**config.mk**
```make
export PLATFORM = asap7
export DESIGN_NAME = tau_register_file
export DESIGN_NICKNAME = d
export VERILOG_FILES = /design/src/rtl/tau_register_file.sv
export SDC_FILE = /design/constraint.sdc
export NUM_CORES = 1
export LEC_CHECK = 0
export BUFFER_PORTS_ARGS = -buffer_cell BUFx2_ASAP7_75t_R
export CAP_MARGIN = 20
export CORE_ASPECT_RATIO = 1.2
export CORE_MARGIN = 2
export CORE_UTILIZATION = 60
export CORNER = WC
export DETAILED_ROUTE_END_ITERATION = 7
export GPL_ROUTABILITY_DRIVEN = 0
export HOLD_SLACK_MARGIN = 5.0
export PLACE_DENSITY_LB_ADDON = 0.3
export SETUP_SLACK_MARGIN = 20.0
export SYNTH_ARGS = -nofsm -noshare
export SYNTH_HDL_FRONTEND = slang
export SYNTH_SLANG_ARGS = --single-unit
export TNS_END_PERCENT = 30
```
**constraint.sdc**
```tcl
# times in ps, capacitances in fF
create_clock -name clk -period 830 [get_ports clk]
set_clock_uncertainty 15 [all_clocks]
set_input_delay 166 -clock clk [delete_from_list [all_inputs] [get_ports clk]]
set_output_delay 166 -clock clk [all_outputs]
set_load 10 [all_outputs]
```
**src/rtl/tau_register_file.sv**
```systemverilog
// ---------------------------------------------------------------------------
// tau_register_file
//   8-entry general-purpose register file for the tau core. One write-back
//   port from the ALU, and a registered operand stage that delivers an A/B
//   operand pair through a valid/ready handshake.
//
// Ports
//   clk        core clock, all state changes on the rising edge
//   reset      synchronous, active-high reset
//   wr_en      write-back strobe
//   wr_sel     destination register index
//   wr_data    write-back value
//   req_valid  operand-fetch request present
//   req_ready  operand stage can take a request this cycle (combinational)
//   sel_a      side-A register index
//   sel_b      side-B selector: 0-7 register, 8 imm8, 9-15 reads zero
//   imm8       immediate, sampled together with the request
//   op_valid   op_a/op_b hold a valid operand pair
//   op_ready   ALU consumes the operand pair
//   op_a       side-A operand (registered)
//   op_b       side-B operand (registered)
// ---------------------------------------------------------------------------
module tau_register_file #(
    parameter int WORD_SIZE = 8,
    parameter int NUM_REGS  = 8
) (
    input  logic                 clk,
    input  logic                 reset,
    input  logic                 wr_en,
    input  logic [2:0]           wr_sel,
    input  logic [WORD_SIZE-1:0] wr_data,
    input  logic                 req_valid,
    output logic                 req_ready,
    input  logic [2:0]           sel_a,
    input  logic [3:0]           sel_b,
    input  logic [WORD_SIZE-1:0] imm8,
    output logic                 op_valid,
    input  logic                 op_ready,
    output logic [WORD_SIZE-1:0] op_a,
    output logic [WORD_SIZE-1:0] op_b
);

    typedef enum logic {
        EMPTY = 1'b0,
        FULL  = 1'b1
    } state_t;

    logic [WORD_SIZE-1:0] regs_q [NUM_REGS];

    state_t               state_q;
    logic [WORD_SIZE-1:0] op_a_q;
    logic [WORD_SIZE-1:0] op_b_q;

    logic [WORD_SIZE-1:0] op_a_d;
    logic [WORD_SIZE-1:0] op_b_d;
    logic                 accept;

    // ------------------------------------------------------------------
    // Register array. R0 is an ordinary register; writes are independent
    // of the operand handshake.
    // ------------------------------------------------------------------
    always_ff @(posedge clk) begin
        if (reset) begin
            for (int i = 0; i < NUM_REGS; i++) begin
                regs_q[i] <= '0;
            end
        end else if (wr_en) begin
            regs_q[wr_sel] <= wr_data;
        end
    end

    // ------------------------------------------------------------------
    // Operand source selection with write-to-read forwarding. A write
    // landing in the same cycle as the read is bypassed so the operand
    // pair never sees a stale value. Forwarding only covers register
    // selections, never imm8 or the zero selections.
    // ------------------------------------------------------------------
    always_comb begin
        op_a_d = regs_q[sel_a];
        if (wr_en && (wr_sel == sel_a)) begin
            op_a_d = wr_data;
        end

        op_b_d = '0;
        if (!sel_b[3]) begin
            op_b_d = regs_q[sel_b[2:0]];
            if (wr_en && (wr_sel == sel_b[2:0])) begin
                op_b_d = wr_data;
            end
        end else if (sel_b[2:0] == 3'd0) begin
            op_b_d = imm8;
        end
    end

    // The stage can refill in the same cycle the ALU drains it, giving one
    // pair per cycle without bubbles.
    assign req_ready = (state_q == EMPTY) || op_ready;
    assign accept    = req_valid && req_ready;

    // ------------------------------------------------------------------
    // Operand stage. The operand registers only load on accept, so a
    // stalled pair is a snapshot: later writes to its source registers do
    // not disturb it, and a consumed pair keeps its last value.
    // ------------------------------------------------------------------
    always_ff @(posedge clk) begin
        if (reset) begin
            state_q <= EMPTY;
            op_a_q  <= '0;
            op_b_q  <= '0;
        end else begin
            if (accept) begin
                op_a_q <= op_a_d;
                op_b_q <= op_b_d;
            end
            case (state_q)
                EMPTY: begin
                    if (accept) begin
                        state_q <= FULL;
                    end
                end
                FULL: begin
                    if (op_ready && !accept) begin
                        state_q <= EMPTY;
                    end
                end
                default: state_q <= EMPTY;
            endcase
        end
    end

    assign op_valid = (state_q == FULL);
    assign op_a     = op_a_q;
    assign op_b     = op_b_q;

endmodule

```
**asap7_excerpts/config.mk**
```make
# Excerpt of asap7/config.mk
# The design's config.mk overrides what is set with ?=.
export DONT_USE_CELLS          = *x1p*_ASAP7* *xp*_ASAP7*
export DONT_USE_CELLS          += SDF* ICG*
export MIN_ROUTING_LAYER       ?= M2
export MIN_CLK_ROUTING_LAYER   ?= M4
export MAX_ROUTING_LAYER       ?= M7
```
**asap7_excerpts/tech.lef**
```lef
# Excerpt of asap7/lef/asap7_tech_1x_201209.lef
LAYER M1
  TYPE ROUTING ;
  DIRECTION VERTICAL ;
  PITCH 0.036 ;
  WIDTH 0.018 ;
END M1
LAYER M2
  TYPE ROUTING ;
  DIRECTION HORIZONTAL ;
  WIDTH 0.018 ;
  PITCH 0.045 0.036 ;
END M2
LAYER M3
  TYPE ROUTING ;
  DIRECTION VERTICAL ;
  PITCH 0.036 ;
  WIDTH 0.018 ;
END M3
LAYER M4
  TYPE ROUTING ;
  DIRECTION HORIZONTAL ;
  PITCH 0.048 ;
  WIDTH 0.024 ;
END M4
LAYER M5
  TYPE ROUTING ;
  DIRECTION VERTICAL ;
  PITCH 0.048 ;
  WIDTH 0.024 ;
END M5
LAYER M6
  TYPE ROUTING ;
  DIRECTION HORIZONTAL ;
  PITCH 0.064 ;
  WIDTH 0.032 ;
END M6
LAYER M7
  TYPE ROUTING ;
  DIRECTION VERTICAL ;
  PITCH 0.064 ;
  WIDTH 0.032 ;
  TYPE ROUTING ;
  DIRECTION VERTICAL ;
END M7
# Excerpt of asap7/lef/asap7sc7p5t_28_R_1x_220121a.lef
SITE asap7sc7p5t
  CLASS CORE ;
  SIZE 0.054 BY 0.270 ;
END asap7sc7p5t
```
**asap7_excerpts/setRC.tcl**
```tcl
# Excerpt of asap7/setRC.tcl
# kohm/um and fF/um, for estimates until the routed wires are extracted.
set_layer_rc -layer M2 -resistance 4.62311E-02 -capacitance 1.84542E-01
set_layer_rc -layer M3 -resistance 3.63251E-02 -capacitance 1.53955E-01
set_layer_rc -layer M4 -resistance 2.03083E-02 -capacitance 1.89434E-01
set_layer_rc -layer M5 -resistance 1.93005E-02 -capacitance 1.71593E-01
set_layer_rc -layer M6 -resistance 1.18619E-02 -capacitance 1.76146E-01
set_layer_rc -layer M7 -resistance 1.25311E-02 -capacitance 1.47030E-01
set_wire_rc -signal -resistance 3.23151E-02 -capacitance 1.73323E-01
set_wire_rc -clock -resistance 5.13971E-02 -capacitance 1.44549E-01
```
**asap7_excerpts/cells.lib**
```liberty
/* Excerpt of the cell library that the flow read, with its values unchanged. Cells: for some kinds
   of gate, the type with the most total area after synthesis of run 1. Some cells of the worst
   setup path after layout of run 1 are included. Delay tables are given for some arcs of that path,
   cut to the rows and columns near its slews and loads. Where several tables fit an arc's edges,
   the slowest sets its delay; tables that set no delay on this path are left out. All files have
   the units and conditions of the first. Other cells, attributes and tables are omitted. */
/* asap7/lib/NLDM/asap7sc7p5t_AO_RVT_SS_nldm_211120.lib.gz */
library (asap7sc7p5t_AO_RVT_SS_nldm_211120) {
  delay_model : table_lookup;
  capacitive_load_unit (1,ff);
  leakage_power_unit : "1pW";
  time_unit : "1ps";
  voltage_unit : "1V";
  input_threshold_pct_fall : 50;
  input_threshold_pct_rise : 50;
  nom_temperature : 100;
  nom_voltage : 0.63;
  output_threshold_pct_fall : 50;
  output_threshold_pct_rise : 50;
  slew_lower_threshold_pct_fall : 10;
  slew_lower_threshold_pct_rise : 10;
  slew_upper_threshold_pct_fall : 90;
  slew_upper_threshold_pct_rise : 90;
  operating_conditions (PVT_0P63V_100C) {
    process : 1;
    temperature : 100;
    voltage : 0.63;
  }
  lu_table_template (delay_template_7x7_x1) {
    variable_1 : input_net_transition;
    variable_2 : total_output_net_capacitance;
  }
  cell (AO21x1_ASAP7_75t_R) {
    area : 0.08748;
    leakage_power () {
      value : 1595.57;
    }
    pin (Y) {
      direction : output;
      function : "(A1 * A2) + (B)";
    }
    pin (A1) {
      direction : input;
      capacitance : 0.514506;
    }
    pin (A2) {
      direction : input;
      capacitance : 0.528252;
    }
    pin (B) {
      direction : input;
      capacitance : 0.529141;
    }
  }
  cell (AOI211x1_ASAP7_75t_R) {
    area : 0.17496;
    pin (Y) {
      direction : output;
      function : "(!A1 * !B * !C) + (!A2 * !B * !C)";
      timing () {
        related_pin : "B";
        timing_sense : negative_unate;
        timing_type : combinational;
        when : "(!A1 * A2 * !C)";
        cell_rise (delay_template_7x7_x1) {
          index_1 ("20, 40");
          index_2 ("0.72, 1.44");
          values ( \
            "22.7881, 29.7859", \
            "26.772, 34.2965" \
          );
        }
      }
    }
    pin (A1) {
      direction : input;
      capacitance : 0.760731;
    }
    pin (A2) {
      direction : input;
      capacitance : 0.842862;
    }
    pin (B) {
      direction : input;
      capacitance : 0.820116;
    }
    pin (C) {
      direction : input;
      capacitance : 0.904409;
    }
  }
}
/* asap7/lib/NLDM/asap7sc7p5t_INVBUF_RVT_SS_nldm_220122.lib.gz */
library (asap7sc7p5t_INVBUF_RVT_SS_nldm_211120) {
  lu_table_template (delay_template_7x7_x1) {
    variable_1 : input_net_transition;
    variable_2 : total_output_net_capacitance;
  }
  cell (BUFx2_ASAP7_75t_R) {
    area : 0.0729;
    pin (Y) {
      direction : output;
      function : "A";
      timing () {
        related_pin : "A";
        timing_sense : positive_unate;
        timing_type : combinational;
        cell_fall (delay_template_7x7_x1) {
          index_1 ("5, 10, 20, 40, 80, 160");
          index_2 ("5.76, 11.52, 23.04, 46.08");
          values ( \
            "40.2369, 54.6986, 82.7959, 138.678", \
            "41.8852, 56.3616, 84.4575, 140.361", \
            "45.5072, 60.0092, 88.1342, 144.035", \
            "52.5143, 66.8659, 94.9252, 150.788", \
            "64.2226, 78.8034, 106.827, 162.144", \
            "79.6918, 94.6481, 122.853, 178.479" \
          );
        }
      }
    }
    pin (A) {
      direction : input;
      capacitance : 0.5065;
    }
  }
}
/* asap7/lib/NLDM/asap7sc7p5t_OA_RVT_SS_nldm_211120.lib.gz */
library (asap7sc7p5t_OA_RVT_SS_nldm_211120) {
  lu_table_template (delay_template_7x7_x1) {
    variable_1 : input_net_transition;
    variable_2 : total_output_net_capacitance;
  }
  cell (OA211x2_ASAP7_75t_R) {
    area : 0.11664;
    leakage_power () {
      value : 2244.72;
    }
    pin (Y) {
      direction : output;
      function : "(A1 * B * C) + (A2 * B * C)";
      timing () {
        related_pin : "A2";
        timing_sense : positive_unate;
        timing_type : combinational;
        cell_rise (delay_template_7x7_x1) {
          index_1 ("10, 20, 40");
          index_2 ("1.44, 2.88, 5.76");
          values ( \
            "38.6386, 45.1171, 56.013", \
            "41.541, 48.0157, 58.9054", \
            "47.8231, 54.2805, 65.1626" \
          );
        }
      }
      timing () {
        related_pin : "B";
        timing_sense : positive_unate;
        timing_type : combinational;
        when : "(A1 * A2 * C)";
        cell_fall (delay_template_7x7_x1) {
          index_1 ("10, 20");
          index_2 ("1.44, 2.88, 5.76");
          values ( \
            "54.3689, 60.5942, 70.3764", \
            "57.5715, 63.7942, 73.5612" \
          );
        }
      }
    }
    pin (A1) {
      direction : input;
      capacitance : 0.452518;
    }
    pin (A2) {
      direction : input;
      capacitance : 0.481403;
    }
    pin (B) {
      direction : input;
      capacitance : 0.364942;
    }
    pin (C) {
      direction : input;
      capacitance : 0.375156;
    }
  }
  cell (OA31x2_ASAP7_75t_R) {
    area : 0.2187;
    pin (Y) {
      direction : output;
      function : "(A1 * B1) + (A2 * B1) + (A3 * B1)";
      timing () {
        related_pin : "A1";
        timing_sense : positive_unate;
        timing_type : combinational;
        cell_rise (delay_template_7x7_x1) {
          index_1 ("40, 80");
          index_2 ("1.44, 2.88");
          values ( \
            "51.0581, 57.365", \
            "63.6343, 70.0246" \
          );
        }
      }
    }
    pin (A1) {
      direction : input;
      capacitance : 0.82115;
    }
    pin (A2) {
      direction : input;
      capacitance : 0.825409;
    }
    pin (A3) {
      direction : input;
      capacitance : 1.00409;
    }
    pin (B1) {
      direction : input;
      capacitance : 0.466158;
    }
  }
}
/* asap7/lib/NLDM/asap7sc7p5t_SEQ_RVT_SS_nldm_220123.lib */
library (asap7sc7p5t_SEQ_RVT_SS_nldm_220123) {
  cell (DFFHQNx1_ASAP7_75t_R) {
    area : 0.2916;
    leakage_power () {
      value : 3148.24;
    }
    pin (QN) {
      direction : output;
      function : "IQN";
    }
    pin (CLK) {
      direction : input;
      capacitance : 0.446638;
    }
    pin (D) {
      direction : input;
      capacitance : 0.524726;
    }
    ff (IQN,IQNN) {
      clocked_on : "CLK";
      next_state : "!D";
    }
  }
}
/* asap7/lib/NLDM/asap7sc7p5t_SIMPLE_RVT_SS_nldm_211120.lib.gz */
library (asap7sc7p5t_SIMPLE_RVT_SS_nldm_211120) {
  lu_table_template (delay_template_7x7_x1) {
    variable_1 : input_net_transition;
    variable_2 : total_output_net_capacitance;
  }
  cell (NAND2x1_ASAP7_75t_R) {
    area : 0.08748;
    leakage_power () {
      value : 1019.9;
    }
    pin (Y) {
      direction : output;
      function : "(!A) + (!B)";
    }
    pin (A) {
      direction : input;
      capacitance : 0.924899;
    }
    pin (B) {
      direction : input;
      capacitance : 0.924444;
    }
  }
  cell (OR2x2_ASAP7_75t_R) {
    area : 0.08748;
    pin (Y) {
      direction : output;
      function : "(A) + (B)";
      timing () {
        related_pin : "B";
        timing_sense : positive_unate;
        timing_type : combinational;
        cell_fall (delay_template_7x7_x1) {
          index_1 ("80, 160");
          index_2 ("1.44, 2.88, 5.76");
          values ( \
            "54.9314, 60.3567, 69.2034", \
            "68.0099, 73.7412, 82.8681" \
          );
        }
      }
    }
    pin (A) {
      direction : input;
      capacitance : 0.473034;
    }
    pin (B) {
      direction : input;
      capacitance : 0.486821;
    }
  }
  cell (OR3x1_ASAP7_75t_R) {
    area : 0.08748;
    leakage_power () {
      value : 1201.74;
    }
    pin (Y) {
      direction : output;
      function : "(A) + (B) + (C)";
    }
    pin (A) {
      direction : input;
      capacitance : 0.549179;
    }
    pin (B) {
      direction : input;
      capacitance : 0.510903;
    }
    pin (C) {
      direction : input;
      capacitance : 0.511424;
    }
  }
}
```
[Cells and area after synthesis of run 1, for the excerpt's cell types]
Cells by type
  DFFHQNx1: count 81, total area 23.620 µm²
  OA211x2: count 58, total area 6.765 µm²
  NAND2x1: count 74, total area 6.474 µm²
  AO21x1: count 70, total area 6.124 µm²
  OR3x1: count 48, total area 4.199 µm²
  BUFx2: count 54, total area 3.937 µm²
  OA31x2: count 8, total area 1.750 µm²
  AOI211x1: count 2, total area 0.350 µm²
  OR2x2: count 4, total area 0.350 µm²
  other types (18): count 232, total area 20.062 µm²
  all cells: count 631, total area 73.629 µm²

[Cell delays on the worst setup path of the routed design of run 1]
With extracted wires. A load is pins plus wire; the timer also models wire resistance, so a delay can differ from the table's value at that load.
Start of the path
  path type: input port to flip-flop
  input arrival: 166.0 ps
Arcs
  BUFx2: arc A->Y, edge in and out fall->fall, input wire delay 0.1 ps, slew at the input 0.2 ps, fanout 19, load capacitance 19.36 fF, cell delay 69.5 ps, arrival at the output 235.5 ps
  BUFx2: arc A->Y, edge in and out fall->fall, input wire delay 3.5 ps, slew at the input 112.1 ps, fanout 28, load capacitance 21.53 fF, cell delay 105.0 ps, arrival at the output 344.1 ps
  OR2x2: arc B->Y, edge in and out fall->fall, input wire delay 8.8 ps, slew at the input 128.5 ps, fanout 1, load capacitance 0.45 fF, cell delay 59.0 ps, arrival at the output 412.0 ps
  OA211x2: arc B->Y, edge in and out fall->fall, input wire delay 0.0 ps, slew at the input 17.3 ps, fanout 1, load capacitance 0.88 fF, cell delay 54.3 ps, arrival at the output 466.3 ps
  AOI211x1: arc B->Y, edge in and out fall->rise, input wire delay 0.1 ps, slew at the input 21.4 ps, fanout 1, load capacitance 1.04 fF, cell delay 26.1 ps, arrival at the output 492.5 ps
  OA31x2: arc A1->Y, edge in and out rise->rise, input wire delay 0.1 ps, slew at the input 42.2 ps, fanout 1, load capacitance 0.49 fF, cell delay 47.6 ps, arrival at the output 540.1 ps
  OA211x2: arc A2->Y, edge in and out rise->rise, input wire delay 0.0 ps, slew at the input 17.7 ps, fanout 1, load capacitance 0.65 fF, cell delay 37.3 ps, arrival at the output 577.5 ps
End of the path
  arrival: 577.5 ps
  required time: 884.6 ps
  slack: 307.1 ps

==> qor_table.md, run 1 <==
| Result | This run | Unit |
|:---|:---|:---|
| Area overhead of the layout relative to synthesis | 2.61 | % |
| Total of buffers placed on input and output ports | 48 | - |
| CP peak stage delay | 105 | ps |
| Aggregate global routing overflow | 0 | - |
| Critical Path End Type | register | - |
| Synthesized area | 73.6 | µm² |
| Power density cells | 2630 | mW/mm² |
| Type of the setup path with the least slack | in2reg | - |
| Library cells used by synthesis | 27 | - |
| Setup TNS Final | 0 | ps |
| Largest vdd supply drop | 0.000973 | V |
| Cts-stage hold buffer count | 0 | - |
| Global-route usage over all layers | 8.72 | % |
| Logic depth of the worst path, buffers included | 7 | - |
| Number of cell instances on the worst register-to-register path | 4 | - |
| Final-report setup violation count | 0 | - |
| Clk buf depth | 2 | - |
| Global-route wire length before repair | 2.54 | mm |
| Post-layout minimum cycle time | 523 | ps |
| Share of total power in combinational logic | 23.6 | % |
| Ports placed on the boundary | 49 | - |
| Antenna Diode Count | 0 | - |
| Clock power frac | 26.8 | % |
| H-tree depth reported by CTS | 3 | - |
| Cell-by-cell listing of the critical path | BUFx2 > BUFx2 > OR2x2 > OA211x2 > AOI211x1 > OA31x2 > OA211x2 | - |
| Sequential-to-total area share from yosys stat | 32.1 | % |
| Status | finished clean | - |
| Cell depth of the worst min-delay path | 2 | - |
| Number of global-route vias before repair | 4773 | - |
| Detailed router's first-iteration violation count | 184 | - |
| Launch point of the critical path | sel_b[1] | - |
| Overall routed net length | 1.66 | mm |
| Final #Nets | 655 | - |
| Final count of hold timing violations | 0 | - |
| CTS-repair resized insts | 0 | - |
| Number of CTS-inserted buffers | 9 | - |
| Required time of the critical path | 885 | ps |
| Relative contribution of sequential cells to total power | 49.6 | % |
| Post-CTS Setup Inserts | 0 | - |
| Insertion delay of the later-clocked pin in the worst-skew pair | 93 | ps |
| HPWL Detailed | 1.21 | mm |
| Buffers plus inverters on the worst setup path | 2 | - |
| Antenna viol nets, final | 0 | - |
| Startpoint types | input port | - |
| Yosys warning count | 1 | - |
| Wire per inst | 2.32 | µm |
| Clock sink total | 81 | - |
| Data arrival time of the worst path | 578 | ps |
| Mapped Cells | 631 | - |
| Post-synthesis async set-or-reset flop share | 0 | % |
| Top FF cell, synth | DFFHQNx1 | - |
| Period utilisation layout | 63.0 | % |
| Site row count | 44 | - |
| Max Transition Viols Final | 0 | - |
| Fmax | 1910 | MHz |
| Initial Util | 61.7 | % |
| RSZ-0062 raised after global routing | false | - |
| First-pass iteration count of the detailed router | 4 | - |
| Power spent charging and discharging nets | 0.0000589 | W |
| Root Buffer | BUFx4 | - |
| Pin count of the biggest net entering global routing | 52 | - |
| Total Die Area | 228 | µm² |
| Worst min-delay path startpoint | regs_q[6][6]$_SDFFCE_PN0P_ | - |
| Cell type of the slowest stage on the worst timing path | BUFx2 | - |
| Number of max-cap violations | 0 | - |
| Path class of the lowest-slack min-delay path | reg2reg | - |
| Net count after synthesis | 662 | - |
| Internal Power | 0.000139 | W |
| Area of the core region | 119 | µm² |
| Share of cells above drive strength 1 | 32.8 | % |
| Switch share | 29.6 | % |
| Normalized max-slew margin | 20.3 | % |
| Family with the most delay on the worst path | buffers and inverters | - |
| Vertical die dimension | 16.1 | µm |
| Standby leakage power | 916 | nW |
| Flops & latches, synth | 81 | - |
| Total power after layout | 0.000199 | W |
| Die W | 14.1 | µm |
| TritonCTS clock tree | built | - |
| Slew at the pin closest to its max-slew limit | 255 | ps |
| Fill cell count | 621 | - |
| Biggest fanout along the worst timing path | 28 | - |
| Startpoint of the lowest-slack register-to-register path | op_valid$_SDFF_PP0_ | - |
| Average footprint of a synthesized cell | 0.117 | µm² |
| Clock slew at reported path FFs | 37 | ps |
| Routed via count divided by cell count | 7.61 | - |
| Total via count after detailed routing | 5446 | - |
| Detailed-route DRC error count | 0 | - |
-- logic make-up after synthesis --
kind of cell | Yosys count | synth area share (%)
AOI/OAI and AO/OA | 227 | 33.9
xor gates and xnor gates | 6 | 1.35
buffers and inverters | 161 | 13.6
DFF | 81 | 32.1
and+or+nand+nor | 156 | 19.0
-- flip-flops by register name, summed over array words and instances (netlist names) --
| name | cells |
|---|---|
| op_valid | 1 |
| regs_q | 64 |
| op_b | 8 |
| op_a | 8 |
-- worst reg2reg max path: stages, from the launching register on --
cell and delay (ps):
DFFHQNx1 85, OR2x2 76, NAND2x1 103, AO21x1 53, OA211x2 39
-- layer usage --
layer  GRT usage [%]  share of wire [%]  routed length [µm]  vias to the layer above
M7                 0                  0                   0                        -
M6                 0                  0                   0                        0
M5              2.71                3.7                  62                        0
M4              2.41                 12                 206                       58
M3              17.5                 49                 812                      374
M2              19.7                 35                 580                     2894
M1                 -                  -                   -                     2120
-- per-stage QoR --
| step | utilization [%] | std cells | setup slack [ps] | cell area (µm²) | hold WS (ps) |
|---|---|---|---|---|---|
| after floorplan | - | 631 | 324 | 73.6 | 86.5 |
| after global placement | 62.0 | 701 | 219 | 74.0 | 89.3 |
| after detailed placement | 62.0 | 701 | 216 | 74.0 | 89.9 |
| after CTS | 63.3 | 716 | 309 | 75.6 | 89.6 |
| after global routing | 63.3 | 716 | 297 | 75.6 | 94.3 |
| final | 63.3 | 716 | 307 | 75.6 | 89.3 |
-- synthesized netlist by cell type (5+ instances only) --
master    instances  area, µm²
OA21x2           46       4.69
AND3x1            9      0.787
NAND2x1          74       6.47
BUFx2            54       3.94
DFFHQNx1         81       23.6
AO33x2            8       1.17
OR3x1            48       4.20
AND2x2            9      0.787
BUFx6f           11       1.60
OA211x2          58       6.77
AO21x1           70       6.12
OA31x2            8       1.75
INVx1            90       3.94
OAI21x1          32       3.73
BUFx3             5      0.437
-- power groups by stage --
stage / Clock [W] / Sequential (W) / Combinational (W)
global placement: 0 / 0.000102 / 0.0000462
global route: 0.0000568 / 0.0000988 / 0.0000488
floorplan: 0 / 0.000102 / 0.0000427
finish: 0.0000533 / 0.0000987 / 0.0000470
detailed placement: 0 / 0.000102 / 0.0000466
CTS: 0.0000538 / 0.0000987 / 0.0000467
-- cell type report --
cell class	count	area, µm²	share of cell area (%)
tap	88	2.57	3.40
timing repair buffer	53	3.92	5.19
inverter	90	3.94	5.21
clock inverter	2	0.146	0.193
multi-input combinational	389	40.0	52.9
clock buffer	13	1.39	1.83
sequential	81	23.6	31.3
-- cell usage in the layout, fill, tap and decap left out, drive strengths merged --
master / instances
AOI21: 1
OR4: 5
BUF: 66
NOR3: 2
OR2: 4
AND2: 9
OR3: 48
NAND2: 74
OA211: 58
OA31: 8
AO21: 70
OA21: 46
AOI22: 2
AO33: 8
AND3: 9
INV: 92
DFFHQN: 81
NOR2: 1
AND5: 4
OAI21: 32
AOI211: 2
XOR2: 6
-- path summary, 6_finish.rpt --
path,endpoint,slack [ps]
hold reg to reg,regs_q[6][6]$_SDFFCE_PN0P_,89
setup / recovery,op_b[6]$_SDFFE_PP0P_,307
hold / removal,regs_q[6][6]$_SDFFCE_PN0P_,89
setup reg to reg,op_b[0]$_SDFFE_PP0P_,438
Power figures use the tool's default switching activity.
==> run 2: changes to the inputs <==
Settings changed: CORE_UTILIZATION 60 to 55.
Clock period 830 ps to 481 ps, I/O delays scaled along.
==> qor_table.md, run 2 (synthesis gave the netlist of run 1 again) <==
| Result | This run | Unit | Delta |
|:---|:---|:---|:---|
| HPWL Detailed | 1.25 | mm | +3.0% |
| Routed via count divided by cell count | 7.42 | - | -2.4% |
| Slew at the pin closest to its max-slew limit | 234 | ps | -20.7 ps |
| Switch share | 29.4 | % | -0.14 points |
| Normalized max-slew margin | 26.7 | % | +6.5 points |
| CP peak stage delay | 84 | ps | -21 ps |
| Final count of hold timing violations | 0 | - | unchanged |
| Fraction of M4 tracks used by global routing | 2.56 | % | +0.15 points |
| M2 routing resource usage after global routing | 17.4 | % | -2.3 points |
| Antenna Diode Count | 0 | - | unchanged |
| Aggregate global routing overflow | 0 | - | unchanged |
| Die W | 14.6 | µm | +3.2% |
| Status | finished clean | - |  |
| Standby leakage power | 945 | nW | +3.2% |
| WL M3 | 839 | µm | +3.3% |
| Initial Util | 56.6 | % | -5.1 points |
| Cell depth of the worst min-delay path | 2 | - | unchanged |
| Global routing usage on M3 | 16.9 | % | -0.55 points |
| Wire per inst | 2.30 | µm | -0.89% |
| Pin count of the biggest net entering global routing | 66 | - | +27% |
| Clk buf depth | 2 | - | unchanged |
| Least setup slack across all paths after layout | 44.2 | ps | -263 ps |
| Total Die Area | 243 | µm² | +6.6% |
| Final #Nets | 666 | - | +1.7% |
| Worst setup timing slack at the placement stage | 24.4 | ps | -191 ps |
| Insertion delay of the later-clocked pin in the worst-skew pair | 94 | ps | about the same |
| Buffers plus inverters on the worst setup path | 2 | - | unchanged |
| Number of CTS-inserted buffers | 9 | - | unchanged |
| Overall routed net length | 1.68 | mm | +1.3% |
| Number of global-route vias before repair | 4811 | - | +0.80% |
| Busiest metal layer after global routing | M2 | - |  |
| Power spent charging and discharging nets | 0.000103 | W | +76% |
| Power density cells | 4560 | mW/mm² | +73% |
| TritonCTS clock tree | built | - |  |
| Detailed router's first-iteration violation count | 203 | - | +10% |
| Global-route usage over all layers | 8.14 | % | -0.58 points |
| Max FFs per register | 64 | - | unchanged |
| Total via count after detailed routing | 5433 | - | -0.24% |
| Most common library cell in the layout ignoring fill and taps | INVx1 | - |  |
| Max Transition Viols Final | 0 | - | unchanged |
| Cts-stage hold buffer count | 0 | - | unchanged |
| Most frequent cells in the layout | INVx1 (90), DFFHQNx1 (81), NAND2x1 (74), AO21x1 (70), OA211x2 (58) | - |  |
| Internal Power | 0.000247 | W | +77% |
| Period utilisation layout | 90.8 | % |  |
| Detailed-route DRC error count | 0 | - | unchanged |
| Root Buffer | BUFx4 | - |  |
| Global-route wire length before repair | 2.55 | mm | +0.39% |
| Path class of the lowest-slack min-delay path | in2reg | - |  |
| Largest vdd supply drop | 0.00201 | V | +110% |
| Vertical die dimension | 16.7 | µm | +3.3% |
| CTS-repair resized insts | 2 | - | +2 |
| Site row count | 46 | - | +4.5% |
| Antenna viol nets, final | 0 | - | unchanged |
| Reg with most FFs | regs_q | - |  |
| Cell type of the slowest stage on the worst timing path | DFFHQNx1 | - |  |
| Critical Path End Type | output pin | - |  |
| First-pass iteration count of the detailed router | 4 | - | unchanged |
| Number of max-cap violations | 0 | - | unchanged |
| Cell-by-cell listing of the critical path | OR2x2 > BUFx3 > BUFx4f | - |  |
| Fmax | 2290 | MHz |  |
| Type of the setup path with the least slack | reg2out | - |  |
| Wire length on M2 | 613 | µm | +5.7% |
| Clock power frac | 28.5 | % | +1.7 points |
| Share of cells above drive strength 1 | 34.1 | % | +1.3 points |
| Relative contribution of sequential cells to total power | 48.4 | % | -1.2 points |
| H-tree depth reported by CTS | 3 | - | unchanged |
| Setup TNS Final | 0 | ps | unchanged |
| Biggest fanout along the worst timing path | 18 | - | -36% |
| Logic depth of the worst path, buffers included | 3 | - | -4 |
| Area overhead of the layout relative to synthesis | 4.61 | % |  |
| Length of routed M4 wiring | 175 | µm | -15% |
| Clock slew at reported path FFs | 38 | ps | about the same |
| Clock sink total | 81 | - | unchanged |
| Startpoint types | register | - |  |
| Data arrival time of the worst path | 326 | ps | -252 ps |
| Placement-stage cell area | 75.2 | µm² | +1.6% |
| Number of cell instances on the worst register-to-register path | 5 | - | +1 |
| Required time of the critical path | 370 | ps | -515 ps |
| Post-layout minimum cycle time | 437 | ps |  |
| Area of the core region | 130 | µm² | +9.0% |
| Total of buffers placed on input and output ports | 48 | - | unchanged |
| Ports placed on the boundary | 49 | - | unchanged |
| Final-report setup violation count | 0 | - | unchanged |
| Post-CTS Setup Inserts | 0 | - | unchanged |
| Share of total power in combinational logic | 23.1 | % | -0.5 points |
| RSZ-0062 raised after global routing | false | - |  |
| Family with the most delay on the worst path | buffers and inverters | - |  |
| Final Instance Area | 77.0 | µm² | +1.9% |
==> run 2: changes by cell type in the layout (fill, tap and decap cells not counted) <==
cell	delta
BUFx10	+1
BUFx3	+5
BUFx4f	+1
BUFx5	+3
BUFx6f	+1
INVx5	+1
==> run 2: power by group through the flow <==
stage / clock (W) / sequential, W / combinational (W)
2_1_floorplan: 0 / 0.000176 / 0.0000731
3_3_place_gp: 0 / 0.000176 / 0.0000797
3_5_place_dp: 0 / 0.000176 / 0.0000805
4_1_cts: 0.000101 / 0.000170 / 0.0000809
5_1_grt: 0.000105 / 0.000170 / 0.0000843
6_report: 0.0000999 / 0.000170 / 0.0000811
==> run 2: area by class of cell <==
| class | instances | area (µm²) |
|---|---|---|
| tap | 92 | 2.68 |
| fill | 745 | 53.1 |
| timing repair buffer | 64 | 5.04 |
| sequential | 81 | 23.6 |
| clock inverter | 3 | 0.248 |
| clock buffer | 13 | 1.52 |
| inverter | 90 | 3.94 |
| multi-input combinational | 389 | 40.0 |
==> run 2: per-layer routing <==
metal  up-vias  share of wire (%)
M1        2144                  -
M2        2900                 36
M3         332                 50
M4          57                 10
M5           0                3.3
M6           0                  0
M7           -                  0
==> run 2: worst paths after layout <==
| kind | startpoint | endpoint | slack, ps |
|---|---|---|---|
| setup / recovery | op_valid$_SDFF_PP0_ | req_ready | 44 |
| hold reg to reg | regs_q[6][4]$_SDFFCE_PN0P_ | regs_q[6][4]$_SDFFCE_PN0P_ | 92 |
| hold / removal | wr_data[2] | regs_q[4][2]$_SDFFCE_PN0P_ | 45 |
| setup reg to reg | regs_q[5][4]$_SDFFCE_PN0P_ | op_b[4]$_SDFFE_PP0P_ | 133 |
==> run 2: stage by stage <==
stage	power, W	hold WS [ps]	cells	util, %
after global routing	0.000360	38.2	732	59.2
final	0.000351	44.8	732	59.2
after floorplan	0.000249	86.5	631	-
after CTS	0.000352	42.2	732	59.2
after global placement	0.000256	93.4	716	57.8
after detailed placement	0.000257	91.3	716	57.8
==> run 3: changes to the inputs <==
Settings changed: CORE_UTILIZATION 55 to 60.
Clock period 481 ps to 440 ps, I/O delays scaled along.
==> qor_table.md, run 3 (synthesis gave the netlist of run 1 again) <==
| Result | This run | Unit | Delta |
|:---|:---|:---|:---|
| Power spent charging and discharging nets | 0.000114 | W | +10% |
| Fmax | 2580 | MHz |  |
| Number of max-cap violations | 0 | - | unchanged |
| Total of buffers placed on input and output ports | 48 | - | unchanged |
| Footprint of the multi-input gates | 40.0 | µm² | unchanged |
| Normalized max-slew margin | 26.5 | % | -0.23 points |
| Aggregate global routing overflow | 0 | - | unchanged |
| Global-route wire length before repair | 2.58 | mm | +1.2% |
| Startpoint types | register | - |  |
| Max Transition Viols Final | 0 | - | unchanged |
| Total via count after detailed routing | 5639 | - | +3.8% |
| Most frequent cells in the layout | INVx1 (90), DFFHQNx1 (81), NAND2x1 (74), AO21x1 (70), BUFx2 (61) | - |  |
| Ports placed on the boundary | 49 | - | unchanged |
| Detailed-route DRC error count | 0 | - | unchanged |
| Slew at the pin closest to its max-slew limit | 235 | ps | +0.748 ps |
| Routed via count divided by cell count | 7.63 | - | +2.8% |
| Startpoint of the lowest-slack register-to-register path | op_valid$_SDFF_PP0_ | - |  |
| Fill cell count | 683 | - | -8.3% |
| Clock slew at reported path FFs | 38 | ps | about the same |
| Most common library cell in the layout ignoring fill and taps | INVx1 | - |  |
| Antenna Diode Count | 0 | - | unchanged |
| Number of cell instances on the worst register-to-register path | 4 | - | -1 |
| CTS-repair resized insts | 0 | - | -2 |
| Type of the setup path with the least slack | reg2out | - |  |
| Share of cells above drive strength 1 | 35.2 | % | +1.1 points |
| Site row count | 44 | - | -4.3% |
| Insertion delay of the later-clocked pin in the worst-skew pair | 95 | ps | about the same |
| Power density cells | 4950 | mW/mm² | +8.7% |
| Biggest fanout along the worst timing path | 3 | - | -15 |
| Clock power frac | 28.5 | % | about the same |
| RSZ-0062 raised after global routing | false | - |  |
| Post-layout minimum cycle time | 388 | ps |  |
| Relative contribution of sequential cells to total power | 48.2 | % | -0.2 points |
| Worst Hold Path EP | regs_q[7][5]$_SDFFCE_PN0P_ | - |  |
| HPWL Detailed | 1.24 | mm | -0.79% |
| R2R setup slack | 91 | ps | -42 ps |
| Number of global-route vias before repair | 4970 | - | +3.3% |
| Least setup slack across all paths after layout | 52.0 | ps | +7.76 ps |
| Global-route usage over all layers | 8.85 | % | +0.70 points |
| Worst min-delay path startpoint | wr_data[5] | - |  |
| Pin count of the biggest net entering global routing | 66 | - | unchanged |
| Overall routed net length | 1.69 | mm | +0.36% |
| Cell depth of the worst min-delay path | 2 | - | unchanged |
| Period utilisation layout | 88.2 | % |  |
| Number of CTS-inserted buffers | 9 | - | unchanged |
| Root Buffer | BUFx4 | - |  |
| Clk buf depth | 2 | - | unchanged |
| Detailed router's first-iteration violation count | 145 | - | -29% |
| Worst setup timing slack at the placement stage | 8.06 | ps | -16.4 ps |
| Final count of hold timing violations | 0 | - | unchanged |
| Initial Util | 61.7 | % | +5.1 points |
| TritonCTS clock tree | built | - |  |
| Area of the core region | 119 | µm² | -8.3% |
| Internal Power | 0.000271 | W | +9.6% |
| First-pass iteration count of the detailed router | 4 | - | unchanged |
| Share of total power in combinational logic | 23.3 | % | +0.2 points |
| Die W | 14.1 | µm | -3.1% |
| H-tree depth reported by CTS | 3 | - | unchanged |
| Antenna viol nets, final | 0 | - | unchanged |
| Vertical die dimension | 16.1 | µm | -3.2% |
| Cts-stage hold buffer count | 0 | - | unchanged |
| Worst reg2reg path endpoint | op_b[3]$_SDFFE_PP0P_ | - |  |
| Clock sink total | 81 | - | unchanged |
| Sequential cell area | 23.6 | µm² | unchanged |
| Total Die Area | 228 | µm² | -6.2% |
| Max FFs per register | 64 | - | unchanged |
| Final #Nets | 677 | - | +1.7% |
| Path class of the lowest-slack min-delay path | in2reg | - |  |
| Wire per inst | 2.29 | µm | -0.59% |
| Critical Path End Type | output pin | - |  |
| Setup TNS Final | 0 | ps | unchanged |
| Largest vdd supply drop | 0.00296 | V | +47% |
| Post-CTS Setup Inserts | 0 | - | unchanged |
| Area overhead of the layout relative to synthesis | 5.68 | % |  |
| Reg with most FFs | regs_q | - |  |
| Required time of the critical path | 337 | ps | -33 ps |
| Final-report setup violation count | 0 | - | unchanged |
| Standby leakage power | 964 | nW | +1.9% |
| Switch share | 29.6 | % | +0.13 points |
| Status | finished clean | - |  |
| Data arrival time of the worst path | 285 | ps | -41 ps |
[run 3: changes by cell type in the layout (fill, tap and decap cells not counted)]
cell,previous run,this run
BUFx2,51,61
BUFx3,9,8
BUFx4f,2,1
BUFx5,3,5
BUFx6f,1,2
[run 3: power by group through the flow]
stage          logic [W]  clock network, W  registers, W
2_1_floorplan  0.0000806                 0      0.000192
3_3_place_gp   0.0000883                 0      0.000193
3_5_place_dp   0.0000891                 0      0.000193
4_1_cts        0.0000894          0.000110      0.000186
5_1_grt        0.0000932          0.000116      0.000186
6_report       0.0000898          0.000110      0.000186
[run 3: how the worst max path moves through the flow]
stage | startpoint | end | slack (ps)
6_report | op_valid$_SDFF_PP0_ | req_ready | 52
5_1_grt | op_valid$_SDFF_PP0_ | req_ready | 40
4_1_cts | op_valid$_SDFF_PP0_ | req_ready | 48
3_5_place_dp | sel_b[1] | op_b[4]$_SDFFE_PP0P_ | 8
3_3_place_gp | sel_b[1] | op_b[4]$_SDFFE_PP0P_ | 10
2_1_floorplan | sel_b[1] | op_b[0]$_SDFFE_PP0P_ | 21
[run 3: critical path, cell delays in order, from the launching register on]
cell and delay (ps):
DFFHQNx1 86, OR2x2 46, BUFx2 57
[run 3: layer usage]
metal  wire [µm]  GRT usage [%]  share of wire [%]  up-vias
M3           830           17.6                 49      412
M1             -              -                  -     2163
M5            86           3.65                5.1        2
M2           569           19.0                 34     2987
M4           198           2.59                 12       73
M7             3          0.173               0.18        -
M6             1         0.0555              0.059        2
[run 3: layout make-up]
class,instances,area share (%)
Tap cell,88,3.30
Clock buffer,13,1.95
Clock inverter,3,0.319
Sequential cell,81,30.4
Multi-Input combinational cell,389,51.4
Inverter,90,5.06
Timing Repair Buffer,75,7.64
[run 3: stage by stage]
step	hold WS [ps]	instance area [µm²]	std cells	util [%]	total power, W
floorplan	86.5	74.0	631	-	0.000273
global placement	89.0	76.0	723	63.7	0.000281
detailed placement	91.3	76.0	723	63.7	0.000282
CTS	34.1	77.8	739	65.2	0.000386
global route	32.2	77.8	739	65.2	0.000395
finish	35.2	77.8	739	65.2	0.000386
